### config.mk
export PLATFORM = ihp-sg13g2
export DESIGN_NAME = tlc_phase_scheduler
export DESIGN_NICKNAME = d
export VERILOG_FILES = /design/src/rtl/tlc_phase_scheduler.sv
export SDC_FILE = /design/constraint.sdc
export NUM_CORES = 1
export LEC_CHECK = 0
export BUFFER_PORTS_ARGS = -buffer_cell sg13g2_buf_2
export CORE_ASPECT_RATIO = 0.75
export CORE_MARGIN = 30
export CORE_UTILIZATION = 25
export CTS_CLUSTER_DIAMETER = 100
export DETAILED_ROUTE_END_ITERATION = 16
export PLACE_DENSITY_LB_ADDON = 0.15
export REMOVE_ABC_BUFFERS = 1
export SETUP_SLACK_MARGIN = 0.5
export SLEW_MARGIN = 20
export SYNTH_ARGS = -nofsm -noshare
export SYNTH_HDL_FRONTEND = slang
export SYNTH_SLANG_ARGS = --single-unit
### constraint.sdc
create_clock -name clk -period 3.84 [get_ports clk]
set_clock_uncertainty 0.15 [all_clocks]
set_input_delay 0.384 -clock clk [delete_from_list [all_inputs] [get_ports clk]]
set_output_delay 0.384 -clock clk [all_outputs]
set_load 0.02 [all_outputs]
### src/rtl/tlc_phase_scheduler.sv
// tlc_phase_scheduler: round-robin four-approach green-phase scheduler with min/max green, yellow and all-red timing.
// The optional pedestrian WALK phase is built only when TLC_PED_EN is defined.
module tlc_phase_scheduler #(
    parameter int GREEN_MIN = 4,
    parameter int GREEN_MAX = 12,
    parameter int YELLOW_T  = 3,
    parameter int ALLRED_T  = 1
`ifdef TLC_PED_EN
    ,
    parameter int WALK_T    = 5
`endif
) (
    input  logic       clk,
    input  logic       rst_n,
    input  logic       tick,
    input  logic [3:0] req,
`ifdef TLC_PED_EN
    input  logic       ped_req,
`endif
    output logic [3:0] green,
    output logic [3:0] yellow,
    output logic [1:0] owner,
    output logic [3:0] pending
`ifdef TLC_PED_EN
    ,
    output logic       walk
`endif
);
    typedef enum logic [1:0] {
        S_GREEN,
        S_YELLOW,
        S_ALLRED
`ifdef TLC_PED_EN
        ,
        S_WALK
`endif
    } state_t;

    localparam logic [4:0] G_MIN = 5'(GREEN_MIN);
    localparam logic [4:0] G_MAX = 5'(GREEN_MAX);
    localparam logic [4:0] Y_T   = 5'(YELLOW_T);
    localparam logic [4:0] A_T   = 5'(ALLRED_T);
`ifdef TLC_PED_EN
    localparam logic [4:0] W_T   = 5'(WALK_T);
    logic ped_pend, ped_merged, ped_next;
`endif

    state_t     state, state_next;
    logic [3:0] timer, timer_next;
    logic [1:0] owner_next, arb, o1, o2, o3;
    logic [3:0] owner_bit, merged, pend_next;
    logic [4:0] t1;
    logic       others;

    // Request latching, round-robin arbitration and phase sequencing
    always_comb begin
        owner_bit  = 4'b0001 << owner;
        merged     = pending | (state == S_GREEN ? req & ~owner_bit : req);
        others     = |(merged & ~owner_bit);
`ifdef TLC_PED_EN
        ped_merged = ped_pend | ped_req;
        ped_next   = ped_merged;
        others     = others | ped_merged;
`endif
        t1         = {1'b0, timer} + 5'd1;
        o1         = owner + 2'd1;
        o2         = owner + 2'd2;
        o3         = owner + 2'd3;
        arb        = merged[o1] ? o1 : merged[o2] ? o2 : merged[o3] ? o3 : owner;
        state_next = state;
        timer_next = timer;
        owner_next = owner;
        pend_next  = merged;
        if (tick) begin
            case (state)
                S_GREEN: begin
                    if (t1 >= G_MIN && others) begin
                        state_next = S_YELLOW;
                        timer_next = '0;
                    end else begin
                        timer_next = t1 >= G_MAX ? 4'(G_MAX - 5'd1) : t1[3:0];
                    end
                end
                S_YELLOW: begin
                    state_next = t1 >= Y_T ? S_ALLRED : S_YELLOW;
                    timer_next = t1 >= Y_T ? 4'd0 : t1[3:0];
                end
                S_ALLRED: begin
                    timer_next = t1 >= A_T ? 4'd0 : t1[3:0];
                    if (t1 >= A_T) begin
`ifdef TLC_PED_EN
                        if (ped_merged) begin
                            state_next = S_WALK;
                            ped_next   = 1'b0;
                        end else begin
                            state_next = S_GREEN;
                            owner_next = arb;
                            pend_next  = merged & ~(4'b0001 << arb);
                        end
`else
                        state_next = S_GREEN;
                        owner_next = arb;
                        pend_next  = merged & ~(4'b0001 << arb);
`endif
                    end
                end
`ifdef TLC_PED_EN
                S_WALK: begin
                    state_next = t1 >= W_T ? S_ALLRED : S_WALK;
                    timer_next = t1 >= W_T ? 4'd0 : t1[3:0];
                end
`endif
                default: begin
                    state_next = S_GREEN;
                    timer_next = '0;
                end
            endcase
        end
    end

    // State, timer, latched requests and registered lamp drives
    always_ff @(posedge clk or negedge rst_n) begin
        if (!rst_n) begin
            state    <= S_GREEN;
            timer    <= '0;
            owner    <= '0;
            pending  <= '0;
            green    <= 4'b0001;
            yellow   <= '0;
`ifdef TLC_PED_EN
            ped_pend <= 1'b0;
            walk     <= 1'b0;
`endif
        end else begin
            state    <= state_next;
            timer    <= timer_next;
            owner    <= owner_next;
            pending  <= pend_next;
            green    <= state_next == S_GREEN ? 4'b0001 << owner_next : 4'b0000;
            yellow   <= state_next == S_YELLOW ? 4'b0001 << owner_next : 4'b0000;
`ifdef TLC_PED_EN
            ped_pend <= ped_next;
            walk     <= state_next == S_WALK;
`endif
        end
    end
endmodule
[Word level (Yosys, flattened, before mapping)]
Cells that the tools add are included.
Storage, ports and cells
  flip-flop bits (word level): 20
  bits of input ports: 7
  output and inout bits: 14
  word-level logic and storage cells: 61
Cells by class
  bitwise logic cells: 6
  reductions and logical operators: 4
  $add $sub $neg: 4
  magnitude comparators: 7
  eq/ne operators: 3
  mux-type cells: 28
  shift operators: 3
Operators with widths (count)
  4-bit 2-to-1 mux: 10
  2-bit 2-to-1 mux: 10
  4-bit AND: 3
  4-bit case mux with 3 select lines: 1
  1-bit by 2-bit << shifter with 4-bit output (first input constant): 3
  2-bit by 3-bit less-than comparator with 1-bit output (second input constant): 3
  4-bit inverter: 2
  1-bit binary-select mux with 2-bit select: 3
  2-bit case mux with 3 select lines: 1
  4-bit by 1-bit adder with 5-bit output (second input constant): 1
  5-bit by 1-bit greater-or-equal comparator with 1-bit output (second input constant): 1
  5-bit by 2-bit greater-or-equal comparator with 1-bit output (second input constant): 1
  5-bit by 3-bit greater-or-equal comparator with 1-bit output (second input constant): 1
  5-bit by 4-bit greater-or-equal comparator with 1-bit output (second input constant): 1
  2-bit adder (second input constant): 2
  2-bit by 1-bit == test with 1-bit output (second input constant): 2
  2-bit logical NOT: 2
  4-bit OR: 1
  4-bit OR reduction: 1
  1-bit 2-to-1 mux: 3
  2-bit by 1-bit adder with 2-bit output (second input constant): 1
  2-bit == test (second input constant): 1
  1-bit logical AND: 1

[Depth between registers and ports, before layout]
Gate-level depths: netlist of run 1.
  word-level depth: 16
  depth in mapped cells: 8
  gate-level depth less buffers: 7

[Worst setup path after synthesis of run 1]
No wires, ideal clock.
  path kind: register to register
  start point: register owner[1]
  end point: register green[1]
  setup slack: 2.407 ns
  clock period less this slack: 1.433 ns
  library setup time: 0.119 ns
  buffers on the path: 2
  required time: 3.571 ns
  data arrival time: 1.164 ns
  stages on the path, launching flop included: 9
  cell sequence: dfrbpq_1 > buf_4 > nand2b_2 > o21ai_1 > nor2b_2 > a221oi_1 > buf_4 > o21ai_1 > and3_1
On the way
  cells in the longest elaborated chain, start to end: 15
  elaborated cells between the ends (all ways): 29
  classes of those cells: 3 x add/sub; 2 x shift; 17 x mux; 4 x bitwise; 3 x reduce/logical
RTL lines
  from (decl): line 22  | output logic [1:0] owner,
  from (signal assigned): line 137  | owner <= owner_next;
  1-bit by 2-bit << shifter with 4-bit output: line 57  | owner_bit = 4'b0001 << owner;
  4-bit inverter: line 58, 59
  4-bit AND: line 58  | merged = pending | (state == S_GREEN ? req & ~owner_bit : req);
  4-bit 2-to-1 mux: line 58
  4-bit OR: line 58
  1-bit binary-select mux with 2-bit select: line 69  | arb = merged[o1] ? o1 : merged[o2] ? o2 : merged[o3] ? o3 : owner;
  1-bit 2-to-1 mux (implied by the code): line 69
  2-bit 2-to-1 mux (3 in a row): line 69
  2-bit 2-to-1 mux: line 90  | if (t1 >= A_T) begin
  2-bit 2-to-1 mux: line 75  | case (state)
  2-bit 2-to-1 mux: line 74  | if (tick) begin
  1-bit by 2-bit << shifter with 4-bit output: line 139  | green <= state_next == S_GREEN ? 4'b0001 << owner_next : 4'b0000;
  4-bit 2-to-1 mux *: line 139
  to (signal assigned): line 139
  to (decl): line 20  | output logic [3:0] green,
Every way passes the cells marked *; elsewhere a longest branch is shown, timed or not. The select of a mux whose other input is x is not followed.
A chain may end at the register's enable or synchronous reset.

[Final worst setup path of run 1]
  start point: register state[0]
  end point: register yellow[3]
On the way
  cells in the longest elaborated chain, start to end: 13
  elaborated cells between the ends (all ways): 27
  classes of those cells: 3 x eq/ne; 1 x shift; 18 x mux; 2 x bitwise; 3 x reduce/logical
RTL lines
  from (decl): line 48  | state_t state, state_next;
  from (signal assigned): line 135  | state <= state_next;
  2-bit logical NOT: line 58, 75
  4-bit 2-to-1 mux: line 58
  4-bit OR: line 58
  1-bit binary-select mux with 2-bit select: line 69
  1-bit 2-to-1 mux (implied by the code): line 69
  2-bit 2-to-1 mux (3 in a row): line 69
  2-bit 2-to-1 mux: line 90
  2-bit 2-to-1 mux: line 75
  2-bit 2-to-1 mux: line 74
  1-bit by 2-bit << shifter with 4-bit output: line 140  | yellow <= state_next == S_YELLOW ? 4'b0001 << owner_next : 4'b0000;
  4-bit 2-to-1 mux *: line 140
  to (signal assigned): line 140
  to (decl): line 21  | output logic [3:0] yellow,
Marked as above.

==> out/qor.yml, run 1 <==
p_int_mw: 0.5174
synth_most_common_cell: "dfrbpq_1"
drv_fanout: 0
startpoint_type: "flop"
relSlewSlack_pct: 81.70
maxCapViolations: 0
slew_violations: 0
synth_area_leader_cell: "dfrbpq_1"
hold_buffers: 0
status: "finished clean"
clock-sinks: 20
p_sw_mw: 0.2629
synth_cell_types: 28
cts_buffers: 5
num_antenna_cells: 0
ff2ff_path_depth: 6
syn_area_mm2: 0.002117
post-route-period-util_pct: 47.64
rows: 21
dp_hpwl_mm: 3.757
drtPass1Iterations: 4
min_from: "timer[3]$_DFFE_PN0P_"
timing.rr.end: "yellow[3]$_DFF_PN0_"
whs_path_depth: 2
period_minus_slack_ps: 1829
fp.dieH_um: 139.7
worst_slew_pin_slew_ps: 458.9
peakVddDrop_uv: 2056
place_congestion: 0.4787
setup_ws_ps: 2011
hp-class: "flop to flop"
post_drt_wl_per_cell_um: 27.73
critPathMaxFanout: 8
setup-violations-final: 0
ctsResizeCount: 0
grt-ovfl-total: 0
drt_iter0_drc: 26
grt_pass1_wl_mm: 7.207
r2r_slack_ps: 2010
crit_arrival_ps: 1720
cts_tree: "built"
clk_path_buf_depth: 2
pwr-share-comb_pct: 38.0
cts_root_buf: "buf_4"
drive_above_1_share_pct: 17.75
p_leak_nw: 382.1
synth_cells: 142
power_frac_seq_pct: 49.7
num_vias: 1083
antenna_left: 0
synth.top_cell.area_share_pct: 46.28
numPlacedInstances: 164
antenna_found_initial: 0
portBuffers: 20
timing.rr.start: "state[0]$_DFF_PN0_"
rsz0062_at_grt: "no"
taps: 0
postCtsSetupRepairBufs: 0
yosys-top-cells-area: "dfrbpq_1 46%, o21ai_1 6.4%, a21oi_1 5.6%"
multi_input_area_mm2: 0.001027
pwr-share-clk_pct: 12.3
required_ps: 3730
insertion_delay_ps: 190
yosys_warnings: 1
critical_path_class: "flop to flop"
hold-worst-slack_ps: 219.7
dp_slack_ps: 2045
ys_seq_elements: 20
io_pins: 21
ys_seq_area_share_pct: 46.28
vias_per_cell: 6.408
setup_tns_ps: 0
die_w_um: 166.3
max_freq_ghz: 0.5466
grt_max_degree: 9
p_total_mw: 0.7806
final_nets: 178
avgSynthCellArea_um2: 14.91
synth-main-ff-cell: "dfrbpq_1"
end_kind: "flop"
cts.reportedPaths.clkPinSlew_ps: 40
track_usage_pct: 2.740
grt_pass1_vias: 1127
ys_top_cells_by_count: "20 x dfrbpq_1, 15 x nand2_1, 15 x o21ai_1"
powerDensity_mw_per_mm2: 330.4
hold_end: "timer[3]$_DFFE_PN0P_"
regArea_um2: 979.8
drc: 0
die_area_mm2: 0.02323
initial_core_util_pct: 25.26
core_mm2: 0.008383
area_delta_synth_final_pct: 11.57
h-tree-depth: 2
drt_wl_total_mm: 4.687
final_cells: 169
switching_share_pct: 33.67
final_hold_viol_count: 0
fill_cells: 582
==> layer usage <==
metal / global-route usage (%) / routed length (um) / up-vias
Metal1: - / - / 568
Metal4: 0 / 57 / 0
Metal5: 0 / 0 / -
Metal2: 6.632 / 2474 / 504
Metal3: 4.568 / 2155 / 11
==> kinds of logic (layout without fill, tap and decap cells) <==
logic type / after synthesis / count (layout) / share of synthesized area (%)
and+or+nand+nor: 67 / 67 / 28.79
buffers and inverters: 14 / 41 / 5.227
AOI/OAI and AO/OA: 41 / 41 / 19.70
DFF: 20 / 20 / 46.28
==> worst max path at each step <==
stage	from	to	slack, ps	depth (start not counted)
floorplan	owner[1]$_DFF_PN0_	yellow[0]$_DFF_PN0_	2330	6
global placement	req[2]	yellow[3]$_DFF_PN0_	2080	7
finish	state[0]$_DFF_PN0_	yellow[3]$_DFF_PN0_	2010	6
detailed placement	state[0]$_DFF_PN0_	yellow[1]$_DFF_PN0_	2050	6
CTS	state[0]$_DFF_PN0_	yellow[3]$_DFF_PN0_	2010	6
global route	state[0]$_DFF_PN0_	yellow[0]$_DFF_PN0_	1840	6
==> critical path: stages, from the launching register on <==
cell	delay (ps)
dfrbpq_1	270
or2_1	210
o21ai_1	140
nor2b_2	130
a221oi_1	400
a22oi_1	260
nor3_1	130
==> registers in the layout, indices dropped and copies added (netlist names) <==
name,flops
green,4
owner,2
pending,4
state,2
timer,4
yellow,4
==> metrics by stage <==
step           utilization (%)  cell area, um^2
6_report                 28.18             2362
5_1_grt                  28.18             2362
4_1_cts                  28.18             2362
3_5_place_dp             27.32             2290
3_3_place_gp             27.32             2290
2_1_floorplan                -             2058
==> area by class of cell <==
cell class                      count  area share, %
Sequential cell                    20          41.47
Multi-Input combinational cell    108          43.47
Timing Repair Buffer               27          9.831
Clock buffer                        5          3.072
Inverter                            9          2.151
==> layout by cell type, fill, tap and decap left out <==
cell type  instances
inv_1              8
or2_1              6
or2_2              1
o21ai_1           15
a21oi_2            1
or4_1              1
nor4_1             2
nor2_1            11
nand4_1            2
a221oi_1           2
a21o_1             6
dfrbpq_1          20
and3_1             5
nand2b_1           3
inv_2              1
nor3_1             8
a22oi_1            4
buf_1              7
nand3_1            6
buf_4              5
and2_1             2
a21oi_1           13
nand2_1           15
nand2b_2           1
nor2b_2            1
nor2b_1            1
nand3b_1           2
buf_2             20
==> power groups by stage <==
stage / logic, mW / registers (mW) / clock network, mW
after floorplan: 0.172 / 0.416 / 0
after global placement: 0.302 / 0.392 / 0
after detailed placement: 0.298 / 0.392 / 0
after CTS: 0.301 / 0.389 / 0.0993
after global routing: 0.332 / 0.393 / 0.107
final: 0.296 / 0.388 / 0.0959
No activity file was read; power rests on OpenSTA's default activity.
==> run 2, diff against run 1 <==
--- a/config.mk
+++ b/config.mk
@@ -5,6 +5,7 @@
 export SDC_FILE = /design/constraint.sdc
 export NUM_CORES = 1
 export LEC_CHECK = 0
+export ABC_AREA = 1
 export BUFFER_PORTS_ARGS = -buffer_cell sg13g2_buf_2
 export CORE_ASPECT_RATIO = 0.75
 export CORE_MARGIN = 30
==> constraint.sdc (replaced) <==
create_clock -name clk -period 1.7 [get_ports clk]
set_clock_uncertainty 0.15 [all_clocks]
set_input_delay 0.17 -clock clk [delete_from_list [all_inputs] [get_ports clk]]
set_output_delay 0.17 -clock clk [all_outputs]
set_load 0.02 [all_outputs]
==> run 2 against run 1 <==
Synthesized cell count is 15% higher. Flip-flop and latch count stayed put. Worst setup slack worse by 1900 ps. Synthesized area is 6.2% higher. Register-to-register slack worse by 1900 ps. Largest cell class unchanged. Final cell count is 38% higher. Power grew to 3.0 times the previous value. Maximum frequency is 16% higher. Highest routed layer unchanged. Sequential share of layout area is 7.6 points lower. Wire length is 11% higher. Combinational power grew to 4.2 times the previous value. Critical path depth is 9 higher. Critical path type unchanged.
==> out/qor.yml, run 2 <==
synth_area_leader_cell: "dfrbpq_1"  # unchanged
drt_iter0_drc: 66  # was 26
mostFrequentLayoutCell: "buf_1"
critPathMaxFanout: 4  # was 8
insertion_delay_ps: 190  # about the same
dp_hpwl_mm: 3.711  # was 3.757 mm
crit_arrival_ps: 1490  # was 1720 ps
startpoint_type: "flop"  # unchanged
max_freq_ghz: 0.6315  # was 0.5466 GHz
track_usage_pct: 2.879  # was 2.740%
io_pins: 21  # unchanged
fp.dieH_um: 142.1  # was 139.7 um
ys_seq_area_share_pct: 43.59  # was 46.28%
final_hold_viol_count: 0  # unchanged
hp-class: "primary input to flop"  # was flop to flop
antenna_found_initial: 0  # unchanged
rsz0062_at_grt: "yes"  # was no
clock-sinks: 20  # unchanged
rows: 21  # unchanged
die_w_um: 169.5  # was 166.3 um
drt_wl_total_mm: 5.223  # was 4.687 mm
final_cells: 234  # was 169
numPlacedInstances: 190  # was 164
p_leak_nw: 369.1  # was 382.1 nW
relSlewSlack_pct: 91.75  # was 81.70%
synth_cell_types: 19  # was 28
grt_pass1_wl_mm: 7.696  # was 7.207 mm
critical_path_class: "flop to flop"  # unchanged
post-route-period-util_pct: 93.15  # was 47.64%
die_area_mm2: 0.02409  # was 0.02323 mm^2
core_mm2: 0.008649  # was 0.008383 mm^2
antenna_left: 0  # unchanged
cts_tree: "built"  # unchanged
yosys_warnings: 1  # unchanged
pwr-share-clk_pct: 8.9  # was 12.3%
required_ps: 1610  # was 3730 ps
area_delta_synth_final_pct: 29.70  # was 11.57%
p_sw_mw: 0.9032  # was 0.2629 mW
layout_common_cells: "41 x buf_1, 29 x nand2_2, 24 x buf_2"  # was 20 x dfrbpq_1, 20 x buf_2, 15 x o21ai_1, 15 x nand2_1, 13 x a21oi_1
cts.reportedPaths.clkPinSlew_ps: 40  # about the same
grt-ovfl-total: 0  # unchanged
slew_violations: 0  # unchanged
portBuffers: 20  # unchanged
ys_seq_elements: 20  # unchanged
synth.top_cell.area_share_pct: 43.59  # was 46.28%
place_congestion: 0.5287  # was 0.4787
ys_top_cells_by_count: "23 x inv_1, 23 x nand2_1, 20 x dfrbpq_1"  # was 20 x dfrbpq_1, 15 x nand2_1, 15 x o21ai_1
setup-violations-final: 0  # unchanged
setup_tns_ps: 0  # unchanged
cts_root_buf: "buf_4"  # unchanged
syn_area_mm2: 0.002248  # was 0.002117 mm^2
switching_share_pct: 38.07  # was 33.67%
drive_above_1_share_pct: 36.75  # was 17.75%
synth_cells: 163  # was 142
yosys-top-cells-area: "dfrbpq_1 44%, nand2_2 9.2%, nand2_1 7.4%"  # was dfrbpq_1 46%, o21ai_1 6.4%, a21oi_1 5.6%
worst_slew_pin_slew_ps: 207.0  # was 458.9 ps
powerDensity_mw_per_mm2: 813.7  # was 330.4 mW/mm^2
h-tree-depth: 2  # unchanged
placed_cell_area_mm2: 0.002442  # was 0.002290 mm^2
final_nets: 243  # was 178
grt_max_degree: 9  # unchanged
p_int_mw: 1.469  # was 0.5174 mW
peakVddDrop_uv: 5982  # was 2056 uV
drtPass1Iterations: 4  # unchanged
maxCapViolations: 0  # unchanged
drc: 0  # unchanged
end_kind: "flop"  # unchanged
num_antenna_cells: 0  # unchanged
avgSynthCellArea_um2: 13.79  # was 14.91 um^2
vias_per_cell: 5.406  # was 6.408
grt_pass1_vias: 1268  # was 1127
final_area_mm2: 0.002916  # was 0.002362 mm^2
cts_buffers: 5  # unchanged
post_drt_wl_per_cell_um: 22.32  # was 27.73 um
taps: 0  # unchanged
period_minus_slack_ps: 1583  # was 1829 ps
initial_core_util_pct: 25.99  # was 25.26%
power_frac_seq_pct: 39.3  # was 49.7%
status: "finished clean"  # unchanged
fill_cells: 598  # was 582
drv_fanout: 0  # unchanged
num_vias: 1265  # was 1083
pwr-share-comb_pct: 51.8  # was 38.0%
synth-main-ff-cell: "dfrbpq_1"  # unchanged
clk_path_buf_depth: 2  # unchanged
run 2: cell types whose count changed after synthesis, moves of 3 or more:
cell,delta
nor2_1,+3
nand3_1,+7
o21ai_1,-9
nor2_2,+9
nor2b_1,+9
buf_4,-3
and3_1,-5
a21oi_1,-5
nand2_1,+8
inv_1,+15
or2_1,-6
nand2_2,+19
nor3_1,-4
a21o_1,-6
run 2: final cells by class:
cell class	instances	area, um^2	share of cell area (%)
Clock buffer	5	72.58	2.489
Inverter	25	156.0	5.352
Multi-Input combinational cell	117	1145	39.27
Sequential cell	20	987.0	33.85
Timing Repair Buffer	67	555.2	19.04
run 2: critical path: stages, from the launching register on:
cell	delay, ps
dfrbpq_2	220
buf_8	90
nor2_2	80
nand2_2	80
a21oi_2	120
buf_1	90
buf_1	60
buf_1	70
buf_1	70
buf_1	60
buf_1	60
buf_1	70
buf_1	60
buf_1	80
buf_1	70
a21oi_1	40
run 2: logic make-up (layout without fill, tap and decap cells):
| logic type | count (synthesis) | after routing | share of synthesized area [%] |
|---|---|---|---|
| DFF | 20 | 20 | 43.59 |
| and+or+nand+nor | 95 | 95 | 37.86 |
| AOI/OAI and AO/OA | 22 | 22 | 9.838 |
| buffers and inverters | 26 | 97 | 8.718 |
run 2: metal layers:
layer	up-vias	global-route usage, %	wire length, um
Metal5	-	0	0
Metal4	0	0	90
Metal3	26	5.203	2518
Metal2	564	6.424	2614
Metal1	675	-	-
run 2: metrics by stage:
| step | hold slack [ps] | power (mW) | util, % | setup slack [ps] |
|---|---|---|---|---|
| final | 22.95 | 2.372 | 33.71 | 116.5 |
| after global routing | 21.79 | 2.531 | 33.71 | 9.143 |
| after CTS | 12.41 | 2.264 | 32.24 | 208.0 |
| after detailed placement | 179.8 | 1.889 | 28.24 | 110.0 |
| after global placement | 176.9 | 1.908 | 28.24 | 103.0 |
| after floorplan | 93.82 | 1.618 | - | 186.9 |
run 2: worst paths after layout:
path | startpoint | endpoint | slack (ps) | cells after the start
max in group asynchronous | rst_n | pending[0]$_DFF_PN0_ | 1050 | 2
worst min-delay path | tick | timer[3]$_DFFE_PN0P_ | 20 | 3
min in group asynchronous | rst_n | timer[0]$_DFFE_PN0P_ | 70 | 1
worst min register to register | timer[1]$_DFFE_PN0P_ | timer[1]$_DFFE_PN0P_ | 190 | 2
worst max register to register | owner[1]$_DFF_PN0_ | pending[1]$_DFF_PN0_ | 120 | 15
worst max-delay path | owner[1]$_DFF_PN0_ | pending[1]$_DFF_PN0_ | 120 | 15
run 2: timing repair:
item                                    in CTS  in global routing
endpoints found under the setup margin      19                 19
hold buffers                                 1                  0
resized for setup                           14                 16
setup buffers                               28                 10
pin swaps                                   21                 11
hold endpoints to repair                     2                  0
run 2: power groups by stage:
stage	clock network, mW	logic, mW	registers [mW]
finish	0.210	1.23	0.933
global route	0.236	1.35	0.940
CTS	0.220	1.11	0.933
global placement	0	0.977	0.931
detailed placement	0	0.954	0.936
floorplan	0	0.633	0.985
==> run 3, diff against run 2 <==
==> constraint.sdc (replaced) <==
create_clock -name clk -period 1.7 [get_ports clk]
set_clock_uncertainty 0.15 [all_clocks]
set_input_delay 0.425 -clock clk [delete_from_list [all_inputs] [get_ports clk]]
set_output_delay 0.425 -clock clk [all_outputs]
set_load 0.02 [all_outputs]
==> run 3 against run 2 <==
Critical path type unchanged. Global-route usage fell by 0.078 points. Worst setup slack improved by 59 ps. Final cell count fell by 1.3%. Critical endpoint is now pending[2]$_DFF_PN0_.
==> out/qor.yml, run 3 (same netlist as run 2, synthesis figures left out) <==
track_usage_pct: 2.801  # was 2.879%
drv_fanout: 0  # unchanged
antenna_left: 0  # unchanged
drive_above_1_share_pct: 40.69  # was 36.75%
taps: 0  # unchanged
setup-violations-final: 0  # unchanged
cts.reportedPaths.clkPinSlew_ps: 40  # about the same
status: "finished clean"  # unchanged
period_minus_slack_ps: 1524  # was 1583 ps
vias_per_cell: 5.459  # was 5.406
path_cells: "nand2_2 -> inv_2 -> nand2_2 -> nand2_2 -> nand3_1 -> nand2_1 -> nor2b_1 -> nor2_2 -> nand2_2 -> nand2_2 -> nand3_1 -> buf_2 -> nor2_2 -> nor2b_1"  # was buf_8 -> nor2_2 -> nand2_2 -> a21oi_2 -> buf_1 -> buf_1 -> buf_1 -> buf_1 -> buf_1 -> buf_1 -> buf_1 -> buf_1 -> buf_1 -> buf_1 -> a21oi_1
initial_core_util_pct: 25.99  # unchanged
area_delta_synth_final_pct: 32.28  # was 29.70%
post_drt_wl_per_cell_um: 21.79  # was 22.32 um
placed_cell_area_mm2: 0.002464  # was 0.002442 mm^2
setup_tns_ps: 0  # unchanged
core_mm2: 0.008649  # unchanged
relSlewSlack_pct: 91.56  # was 91.75%
fp.dieH_um: 142.1  # unchanged
max_freq_ghz: 0.6560  # was 0.6315 GHz
antenna_found_initial: 0  # unchanged
startpoint_type: "flop"  # unchanged
path_buf_inv: 2  # was 11
fill_cells: 579  # was 598
worst_slew_pin_slew_ps: 211.7  # was 207.0 ps
dp_slack_ps: 44.97  # was 110.0 ps
critical_path_class: "flop to flop"  # unchanged
slew_violations: 0  # unchanged
rows: 21  # unchanged
clock-sinks: 20  # unchanged
final_hold_viol_count: 0  # unchanged
crit_arrival_ps: 1450  # was 1490 ps
dp_hpwl_mm: 3.623  # was 3.711 mm
hold_buffers: 0  # was 1
drt_wl_total_mm: 5.033  # was 5.223 mm
layout_common_cells: "36 x buf_1, 31 x nand2_2, 24 x buf_2"  # was 41 x buf_1, 29 x nand2_2, 24 x buf_2
post-route-period-util_pct: 89.66  # was 93.15%
end_kind: "flop"  # unchanged
p_leak_nw: 369.5  # was 369.1 nW
drt_iter0_drc: 43  # was 66
critPathMaxStageDelay_ps: 260  # was 220 ps
clk_path_buf_depth: 2  # unchanged
die_area_mm2: 0.02409  # unchanged
drc: 0  # unchanged
place_congestion: 0.5262  # was 0.5287
setup_ws_ps: 175.7  # was 116.5 ps
h-tree-depth: 2  # unchanged
io_pins: 21  # unchanged
drtPass1Iterations: 4  # unchanged
grt_max_degree: 9  # unchanged
mostFrequentLayoutCell: "buf_1"  # unchanged
final_area_mm2: 0.002974  # was 0.002916 mm^2
num_vias: 1261  # was 1265
critPathMaxFanout: 7  # was 4
num_antenna_cells: 0  # unchanged
critPathTopFamily: "simple AND/OR/NAND/NOR gates"  # was buffers and inverters
cts_buffers: 5  # unchanged
grt_pass1_vias: 1218  # was 1268
rsz0062_at_grt: "yes"  # unchanged
die_w_um: 169.5  # unchanged
cp_slowest_cell: "dfrbpq_2"  # unchanged
grt-ovfl-total: 0  # unchanged
powerDensity_mw_per_mm2: 825.5  # was 813.7 mW/mm^2
multi_input_area_mm2: 0.001167  # was 0.001145 mm^2
crit_top_cell: "nand2_2"  # was buf_1
required_ps: 1630  # was 1610 ps
maxCapViolations: 0  # unchanged
cts_root_buf: "buf_4"  # unchanged
final_nets: 240  # was 243
peakVddDrop_uv: 5542  # was 5982 uV
hp-class: "flop to flop"  # was primary input to flop
insertion_delay_ps: 190  # about the same
grt_pass1_wl_mm: 7.466  # was 7.696 mm
regArea_um2: 987.0  # unchanged
cts_tree: "built"  # unchanged
portBuffers: 20  # unchanged
-- run 3: power breakdown --
| part | total (mW) | internal [mW] | switching, mW |
|---|---|---|---|
| logic | 1.31 | 0.582 | 0.730 |
| clock network | 0.209 | 0.108 | 0.101 |
| registers | 0.934 | 0.857 | 0.0764 |
-- run 3: worst register-to-register path: stages, from the launching register on --
cell      delay, ps
dfrbpq_2        260
nand2_2          80
inv_2            50
nand2_2          50
nand2_2          60
nand3_1         100
nand2_1          70
nor2b_1          50
nor2_2           70
nand2_2          70
nand2_2          30
nand3_1         150
buf_2           140
nor2_2           50
nor2b_1          40
-- run 3: metrics by stage --
step / power, mW / hold WS [ps] / util, % / cells
after floorplan: 1.618 / 149.0 / - / 162
after global placement: 1.911 / 180.4 / 28.49 / 193
after detailed placement: 1.888 / 180.6 / 28.49 / 193
after CTS: 2.273 / 192.9 / 31.95 / 218
after global routing: 2.624 / 214.8 / 34.38 / 231
final: 2.455 / 187.0 / 34.38 / 231
-- run 3: repair_timing --
action / 4_1_cts / 5_1_grt
setup buffers: 20 / 13
endpoints found under the hold margin: 0 / 0
gates resized for setup: 23 / 18
pin swaps: 19 / 16
endpoints found under the setup margin: 21 / 21
-- run 3: path summary, 6_finish.rpt --
kind	start	slack [ps]	to	depth (start not counted)
max	owner[0]$_DFF_PN0_	180	pending[2]$_DFF_PN0_	14
min	timer[1]$_DFFE_PN0P_	190	timer[1]$_DFFE_PN0P_	2
max reg2reg	owner[0]$_DFF_PN0_	180	pending[2]$_DFF_PN0_	14
min reg2reg	timer[1]$_DFFE_PN0P_	190	timer[1]$_DFFE_PN0P_	2
max in group asynchronous	rst_n	800	green[3]$_DFF_PN0_	2
min in group asynchronous	rst_n	310	state[1]$_DFF_PN0_	1
-- run 3: final cells by class --
type,instances,area share (%)
inverters,25,5.125
repair buffers,64,20.01
multi-input cells,117,39.23
flip-flops and latches,20,33.19
clock buffers,5,2.441
-- run 3: layer usage --
metal | track usage (%) | up-vias | part of all wire, % | wire length, um
Metal1 | - | 675 | - | -
Metal2 | 6.310 | 554 | 50 | 2504
Metal3 | 5.015 | 32 | 47 | 2386
Metal4 | 0 | 0 | 2.8 | 142
Metal5 | 0 | - | 0 | 0
